### src/rtl/led_seq_player.sv
// rtl/led_seq_player.sv - LED pattern sequencer stepping an external 1-cycle-latency ROM
module led_seq_player #(
    parameter int LED_W   = 8,
    parameter int ADR_W   = 5,
    parameter int DEPTH   = 32,
    parameter int DIV_BY  = 25,
    parameter int SPEED_W = 2
) (
    input  logic               CLK,
    input  logic               RESET,
    input  logic               run,
    input  logic [1:0]         mode,
    input  logic [SPEED_W-1:0] speed,
    input  logic [ADR_W-1:0]   last_adr,
    output logic [ADR_W-1:0]   rom_adr,
    input  logic [LED_W-1:0]   rom_q,
    output logic [LED_W-1:0]   LED,
    output logic               step,
    output logic               done
);

    // Longest step period (slowest speed); the counter must be able to hold it.
    localparam int MAX_TERM = DIV_BY << ((1 << SPEED_W) - 1);
    localparam int CNT_W    = $clog2(MAX_TERM + 1);

    localparam logic [ADR_W-1:0] TOP_ADR = ADR_W'(DEPTH - 1);
    localparam logic [ADR_W-1:0] ADR_ONE = ADR_W'(1);
    localparam logic [CNT_W-1:0] CNT_ONE = CNT_W'(1);

    localparam logic [1:0] MODE_FWD  = 2'b00;
    localparam logic [1:0] MODE_REV  = 2'b01;
    localparam logic [1:0] MODE_PING = 2'b10;

    typedef enum logic [1:0] {
        S_IDLE,
        S_RUN,
        S_HOLD,
        S_DONE
    } state_t;

    state_t           state;
    state_t           state_nx;
    logic [CNT_W-1:0] cnt;
    logic [CNT_W-1:0] term;
    logic [ADR_W-1:0] lim;
    logic [ADR_W-1:0] adr_nx;
    logic             dir_up;
    logic             dir_up_nx;
    logic             tick;
    logic             at_end;
    logic             advance;
    logic             rewind;

    // Step period, clamped sequence end and prescaler terminal detection.
    always_comb begin
        term = CNT_W'(DIV_BY) << speed;
        lim  = (last_adr > TOP_ADR) ? TOP_ADR : last_adr;
        // A count already past a freshly shortened period ticks straight away.
        tick = (state == S_RUN) && run && (cnt >= (term - CNT_ONE));
    end

    // Next address and direction for the selected playback mode.
    always_comb begin
        adr_nx    = rom_adr;
        dir_up_nx = dir_up;
        at_end    = 1'b0;
        case (mode)
            MODE_FWD: begin
                adr_nx = (rom_adr >= lim) ? '0 : rom_adr + ADR_ONE;
            end
            MODE_REV: begin
                adr_nx = ((rom_adr == '0) || (rom_adr > lim)) ? lim : rom_adr - ADR_ONE;
            end
            MODE_PING: begin
                if (lim == '0) begin
                    adr_nx = '0;
                end else if (rom_adr > lim) begin
                    adr_nx = lim;
                end else if (dir_up) begin
                    if (rom_adr == lim) begin
                        dir_up_nx = 1'b0;
                        adr_nx    = lim - ADR_ONE;
                    end else begin
                        adr_nx = rom_adr + ADR_ONE;
                    end
                end else begin
                    if (rom_adr == '0) begin
                        dir_up_nx = 1'b1;
                        adr_nx    = ADR_ONE;
                    end else begin
                        adr_nx = rom_adr - ADR_ONE;
                    end
                end
            end
            default: begin
                // One-shot: the final word stays put and the sequence ends.
                if (rom_adr >= lim) begin
                    at_end = 1'b1;
                end else begin
                    adr_nx = rom_adr + ADR_ONE;
                end
            end
        endcase
    end

    // Playback state register.
    always_ff @(posedge CLK or negedge RESET) begin
        if (!RESET) begin
            state <= S_IDLE;
        end else begin
            state <= state_nx;
        end
    end

    // Playback state transitions and the address-update qualifiers.
    always_comb begin
        state_nx = state;
        advance  = tick && !at_end;
        rewind   = 1'b0;
        case (state)
            S_IDLE: begin
                if (run) begin
                    state_nx = S_RUN;
                end
            end
            S_RUN: begin
                if (!run) begin
                    state_nx = S_HOLD;
                end else if (tick && at_end) begin
                    state_nx = S_DONE;
                end
            end
            S_HOLD: begin
                if (run) begin
                    state_nx = S_RUN;
                end
            end
            default: begin
                if (!run) begin
                    state_nx = S_IDLE;
                    rewind   = 1'b1;
                end
            end
        endcase
    end

    // Prescaler: free-runs only while playing, restarts from zero otherwise.
    always_ff @(posedge CLK or negedge RESET) begin
        if (!RESET) begin
            cnt <= '0;
        end else if ((state == S_RUN) && run && !tick) begin
            cnt <= cnt + CNT_ONE;
        end else begin
            cnt <= '0;
        end
    end

    // ROM address, ping-pong direction and step pulse.
    always_ff @(posedge CLK or negedge RESET) begin
        if (!RESET) begin
            rom_adr <= '0;
            dir_up  <= 1'b1;
            step    <= 1'b0;
        end else begin
            step <= advance;
            if (advance) begin
                rom_adr <= adr_nx;
                dir_up  <= dir_up_nx;
            end else if (rewind) begin
                rom_adr <= '0;
                dir_up  <= 1'b1;
            end
        end
    end

    // Completion flag mirrors residence in DONE.
    always_ff @(posedge CLK or negedge RESET) begin
        if (!RESET) begin
            done <= 1'b0;
        end else begin
            done <= (state_nx == S_DONE);
        end
    end

    // LED register follows the ROM output every cycle, so a frozen address freezes the LEDs.
    always_ff @(posedge CLK or negedge RESET) begin
        if (!RESET) begin
            LED <= '0;
        end else begin
            LED <= rom_q;
        end
    end

endmodule

### config.mk
export PLATFORM = ihp-sg13g2
export DESIGN_NAME = led_seq_player
export DESIGN_NICKNAME = d
export VERILOG_FILES = /design/src/rtl/led_seq_player.sv
export SDC_FILE = /design/constraint.sdc
export NUM_CORES = 1
export LEC_CHECK = 0
export ABC_AREA = 1
export BUFFER_PORTS_ARGS = -buffer_cell sg13g2_buf_2
export CAP_MARGIN = 25
export CORE_MARGIN = 25
export CORE_UTILIZATION = 51
export DETAILED_ROUTE_END_ITERATION = 6
export MAX_ROUTING_LAYER = Metal4
export PLACE_DENSITY = 0.88
export SLEW_MARGIN = 0
export SYNTH_ARGS = -nofsm -noshare
export SYNTH_HDL_FRONTEND = slang
export SYNTH_SLANG_ARGS = --single-unit
### constraint.sdc
create_clock -name CLK -period 1.05 [get_ports CLK]
set_clock_uncertainty 0.05 [all_clocks]
set_input_delay 0.1575 -clock CLK [delete_from_list [all_inputs] [get_ports CLK]]
set_output_delay 0.1575 -clock CLK [all_outputs]
set_load 0.01 [all_outputs]
==> flow_metrics.tcl, run 1 <==
set metrics [dict create \
    synth_top_area_share 0.408 \
    yosys-top-cells-count "nand2_1 (51), nor2_1 (31), dfrbpq_1 (26)" \
    dieArea_mm2 0.0164 \
    cts_tree "built" \
    clkSinkCount 26 \
    wirelength_mm 9.09 \
    outcome "finished, violations left" \
    setup_violations 17 \
    wl_metal2_mm 4.72 \
    fp.dieW_um 128 \
    diodes 0 \
    irDropWorstVdd_mv 4.62 \
    grt_setup_unrepaired "yes" \
    drv_fanout 0 \
    reg2reg_depth 12 \
    ios 35 \
    grt_remaining_overflow 0 \
    syn_inst 243 \
    path_clk_slew_ps 50 \
    die_y_um 128 \
    grt_pass1_vias 2064 \
    final_hold_viol_count 0 \
    syn_nets 263 \
    fin_crit_ps 1420 \
    synth_cell_types 20 \
    firstDrtPassIters 4 \
    yosysSeqAreaShare 0.408 \
    grt_pass1_wl_mm 12.5 \
    htreeDepth 2 \
    nWellTaps 0 \
    place_area_mm2 0.00390 \
    place_ws_ps -275 \
    finalMaxSlewViolations 0 \
    violations "negative setup slack" \
    clk_latency_ps 190 \
    worst_pin_slew_ps 273 \
    fin_crit_sh 1.35 \
    design_area_mm2 0.00459 \
    drt_iter0_markers 244 \
    routed.top_layer "Metal4" \
    worstPathRequired_ps 1080 \
    area_growth_pct 47.2 \
    synth-seq-cells 26 \
    synth_area_mm2 0.00312 \
    numPortBuffers 34 \
    numCtsBuffers 5 \
    critPathMaxFanout 4 \
    cp.arrival_ps 1450 \
    syn_avg_cell_area_um2 12.8 \
    route.metal4.wl_mm 1.00 \
    r2r_setup_slack_ps -370 \
    ys.flop_type "dfrbpq_1" \
    leakagePower_nw 122 \
    synth_largest_area_cell "dfrbpq_1" \
    gp_congestion 0.607 \
    start_util 0.531 \
    via_count 2254 \
    dp_hpwl_mm 5.42 \
    clock.fmax_ghz 0.706 \
    ant_nets 0 \
    cts-root-buf "buf_4" \
    grt_max_degree 9 \
    antenna_found_initial 0 \
    slew_headroom 0.891 \
    power.density_mw_per_mm2 436 \
    drc 0 \
    clock_tree.buffer_depth 2 \
    cp-end-kind "flip-flop" \
    num_rows 20 \
    vias_per_cell 5.92 \
    route.metal3.wl_mm 3.37 \
    synthTopCellsByArea "dfrbpq_1 (41%), nand2_1 (12%), nand2_2 (7.3%)" \
    core_mm2 0.00588 \
    setup_slack_ps -366 \
    wire_per_inst_um 23.8 \
    crit_type "flip-flop to flip-flop" \
    yosys_warnings 1 \
    min_path_cells 1 \
    layout-drive-gt1-share 0.388 \
    worstHoldPathType "input port to flip-flop" \
    nets 400 \
    yosysMostFrequentCell "nand2_1" \
    maxCapViolCount 0 \
    grt_use_total 0.0923 \
    start_kind "flip-flop" \
]
## cell families after synthesis
logic type | share of synthesized area
flip-flops | 0.408
AO/OA/AOI/OAI | 0.0727
XOR/XNOR | 0.0372
AND/OR/NAND/NOR | 0.406
buffers and inverters | 0.0756
## worst max-delay path, stage by stage, from the launching register on
cell and delay [ps]:
dfrbpq_2 220, buf_2 90, nand2_2 50, inv_2 40, nand2_2 80, nor2_2 90
xnor2_1 170, buf_1 130, o21ai_1 80, nor2_2 90, nand2_1 110, nand2_2 50
nand2_1 50
## sequential cells by signal, summed over array words and instances, names as in the netlist
| name | count |
|---|---|
| rom_adr | 5 |
| state | 2 |
| step | 1 |
| cnt | 8 |
| LED | 8 |
| done | 1 |
| dir_up | 1 |
## where the power goes
group | switching (mW) | internal [mW] | total (mW)
registers | 0.00977 | 1.36 | 1.37
clock network | 0.216 | 0.193 | 0.409
logic | 0.128 | 0.101 | 0.229
## worst paths after layout
kind / from / to
worst max-delay path: rom_adr[1]$_DFFE_PN0P_ / rom_adr[4]$_DFFE_PN0P_
worst min-delay path: run / state[0]$_DFF_PN0_
worst max register to register: rom_adr[1]$_DFFE_PN0P_ / rom_adr[4]$_DFFE_PN0P_
worst min register to register: cnt[1]$_DFF_PN0_ / cnt[1]$_DFF_PN0_
max in group asynchronous: RESET / done$_DFF_PN0_
min in group asynchronous: RESET / rom_adr[4]$_DFFE_PN0P_
## cells in the final DEF, fill, tap and decap left out, drive strengths merged
cell type,instances
nor2,38
nor3,8
dlygate4sd3,8
o21ai,11
nor2b,5
nand2b,2
a21oi,14
nand3,19
nand2,72
buf,129
nor4,1
xnor2,8
dfrbpq,26
nand3b,2
inv,37
or2,1
## per-layer routing
| layer | vias up | GRT usage |
|---|---|---|
| Metal1 | 1056 | - |
| Metal2 | 1028 | 0.183 |
| Metal3 | 170 | 0.0916 |
| Metal4 | 0 | 0.00203 |
| Metal5 | - | - |
## final cells by class
type	instances	area [µm²]
inverter	35	236
clock inverter	2	10.9
fill	225	1280
clock buffer	6	79.8
multi-input combinational	181	1810
sequential	26	1290
timing repair buffer	131	1170
## metrics by stage
stage | std cells | utilization | hold WS, ps | TNS [ps] | power [mW]
3_3_place_gp | 340 | 0.664 | 198 | -2570 | 1.55
4_1_cts | 366 | 0.727 | 0.545 | -2370 | 1.96
2_1_floorplan | 243 | - | 140 | -450 | 1.46
5_1_grt | 381 | 0.781 | 28.4 | -4690 | 2.07
3_5_place_dp | 340 | 0.664 | 199 | -3410 | 1.55
6_report | 381 | 0.781 | 38.2 | -3260 | 2.00
## repair_timing
action,4_1_cts,5_1_grt
setup endpoints to repair,17,17
hold buffers,3,5
gates cloned,0,0
pin swaps,15,20
setup buffers,15,10
endpoints found under the hold margin,3,5
resized for setup,25,34
Note: power is estimated with default switching activity, not from simulation.
==> inputs of run 2 (changes only) <==
BUFFER_PORTS_ARGS = -buffer_cell sg13g2_buf_4   (was -buffer_cell sg13g2_buf_2)
HOLD_SLACK_MARGIN = 0.03   (was not set)
==> flow_metrics.tcl, run 2 (synthesis gave the netlist of run 1 again) <==
set metrics [dict create \
    outcome "finished, violations left" \
    violations "negative setup slack" \
    nWellTaps 0 \
    worstHoldPathType "input port to asynchronous set/reset pin" \
    grt_use_total 0.0948 \
    cpPeakStageDelay_ps 230 \
    final_common_cell "buf_1" \
    worst_pin_slew_ps 281 \
    drv_fanout 0 \
    ios 35 \
    maxCapViolCount 0 \
    gp_congestion 0.612 \
    r2r_setup_slack_ps -360 \
    vias_per_cell 5.89 \
    power.density_mw_per_mm2 431 \
    wirelength_mm 9.58 \
    setup_violations 17 \
    clkSinkCount 26 \
    wire_per_inst_um 24.6 \
    drc 0 \
    crit_top_cell "nand2_1" \
    cts-root-buf "buf_4" \
    fin_crit_ps 1410 \
    top_regs "LED x8, cnt x8, rom_adr x5" \
    diodes 0 \
    fp.dieW_um 128 \
    rr_endpoint "rom_adr[4]$_DFFE_PN0P_" \
    clock_tree.buffer_depth 2 \
    dieArea_mm2 0.0164 \
    via_count 2292 \
    start_util 0.531 \
    antenna_found_initial 0 \
    path_clk_slew_ps 60 \
    worstPathRequired_ps 1080 \
    numPortBuffers 34 \
    grt_pass1_wl_mm 12.7 \
    slew_headroom 0.888 \
    htreeDepth 2 \
    slowest_stage "dfrbpq_2" \
    setup_slack_ps -355 \
    grt_remaining_overflow 0 \
    clock.fmax_ghz 0.711 \
    start_kind "flip-flop" \
    grt_max_degree 9 \
    reg2reg_depth 12 \
    finalMaxSlewViolations 0 \
    irDropWorstVdd_mv 7.53 \
    grt_pass1_vias 2042 \
    critPathMaxFanout 4 \
    setup.worst_path.start "rom_adr[1]$_DFFE_PN0P_" \
    crit_type "flip-flop to flip-flop" \
    layout_common_cells "buf_1 (89), buf_4 (42), nand2_1 (41), nand2_2 (31), inv_1 (24)" \
    ant_nets 0 \
    nets 408 \
    timing.rr.start "rom_adr[1]$_DFFE_PN0P_" \
    core_mm2 0.00588 \
    drt_iter0_markers 232 \
    area_growth_pct 52.8 \
    place_area_mm2 0.00417 \
    final_hold_viol_count 0 \
    design_area_mm2 0.00477 \
    cts_tree "built" \
    critical_path.endpoint "rom_adr[4]$_DFFE_PN0P_" \
    leakagePower_nw 114 \
    cp-end-kind "flip-flop" \
    layout-drive-gt1-share 0.342 \
    numCtsBuffers 5 \
    crit_chain "buf_2 -> nand2_1 -> inv_1 -> nand2_2 -> nor2_1 -> xnor2_1 -> buf_1 -> o21ai_1 -> nor2_1 -> nand2_1 -> nand2_1 -> nand2_1" \
    firstDrtPassIters 4 \
    num_rows 20 \
    cp.arrival_ps 1440 \
    die_y_um 128 \
    grt_setup_unrepaired "yes" \
    dp_hpwl_mm 5.82 \
    clk_latency_ps 200 \
    fin_crit_sh 1.34 \
    final_util 0.811 \
]
-- run 2: cell types whose count changed in the layout (fill, tap and decap cells not counted), moves of 3 or more --
| cell | change |
|---|---|
| buf_1 | +12 |
| buf_8 | -3 |
| buf_2 | -38 |
| nand2_1 | +4 |
| nand2_2 | -4 |
| buf_4 | +36 |
-- run 2: cell type report --
class	count	area (µm²)
Timing Repair Buffer	139	1380
Sequential cell	26	1290
Inverter	35	232
Multi-Input combinational cell	181	1780
Clock inverter	2	10.9
Fill cell	214	1110
Clock buffer	6	79.8
-- run 2: metrics by stage --
stage / setup slack (ps) / TNS (ps) / hold WS (ps) / power, mW / std cells
finish: -355 / -4480 / 110 / 2.05 / 389
global route: -496 / -5540 / 99.5 / 2.10 / 389
CTS: -192 / -2620 / 101 / 2.01 / 375
detailed placement: -281 / -3450 / 199 / 1.58 / 351
global placement: -220 / -2290 / 199 / 1.58 / 351
floorplan: -81.3 / -450 / 140 / 1.46 / 243
-- run 2: how the worst min path moves through the flow --
stage | to | slack [ps] | depth (start not counted)
2_1_floorplan | LED[0]$_DFF_PN0_ | 140 | 0
3_3_place_gp | LED[0]$_DFF_PN0_ | 200 | 1
3_5_place_dp | LED[2]$_DFF_PN0_ | 200 | 1
4_1_cts | done$_DFF_PN0_ | 100 | 3
5_1_grt | cnt[2]$_DFF_PN0_ | 100 | 1
6_report | cnt[2]$_DFF_PN0_ | 110 | 1
-- run 2: where the power goes --
part / internal (mW) / switching [mW]
clock network: 0.193 / 0.228
registers: 1.36 / 0.00934
logic: 0.133 / 0.134
total: 1.68 / 0.372
-- run 2: critical path, delay by kind of cell (launching register included) --
family,cells,cell delay [ps]
AND/OR/NAND/NOR,7,510
buffers and inverters,3,270
flip-flops,1,230
XOR/XNOR,1,140
AO/OA/AOI/OAI,1,100
-- run 2: repair_timing --
| item | CTS | global route |
|---|---|---|
| cloned | 0 | 0 |
| endpoints found under the setup margin | 17 | 17 |
| setup buffers | 7 | 14 |
| hold endpoints to repair | 9 | 0 |
| resized for setup | 26 | 16 |
| hold buffers | 9 | 0 |
| pin swaps | 12 | 12 |
-- run 2: layer usage --
layer / GRT usage / vias to the layer above / wire [µm]
Metal1: - / 1073 / -
Metal2: 0.191 / 1049 / 4920
Metal3: 0.0941 / 170 / 3590
Metal4: 0 / 0 / 1070
Metal5: - / - / 0
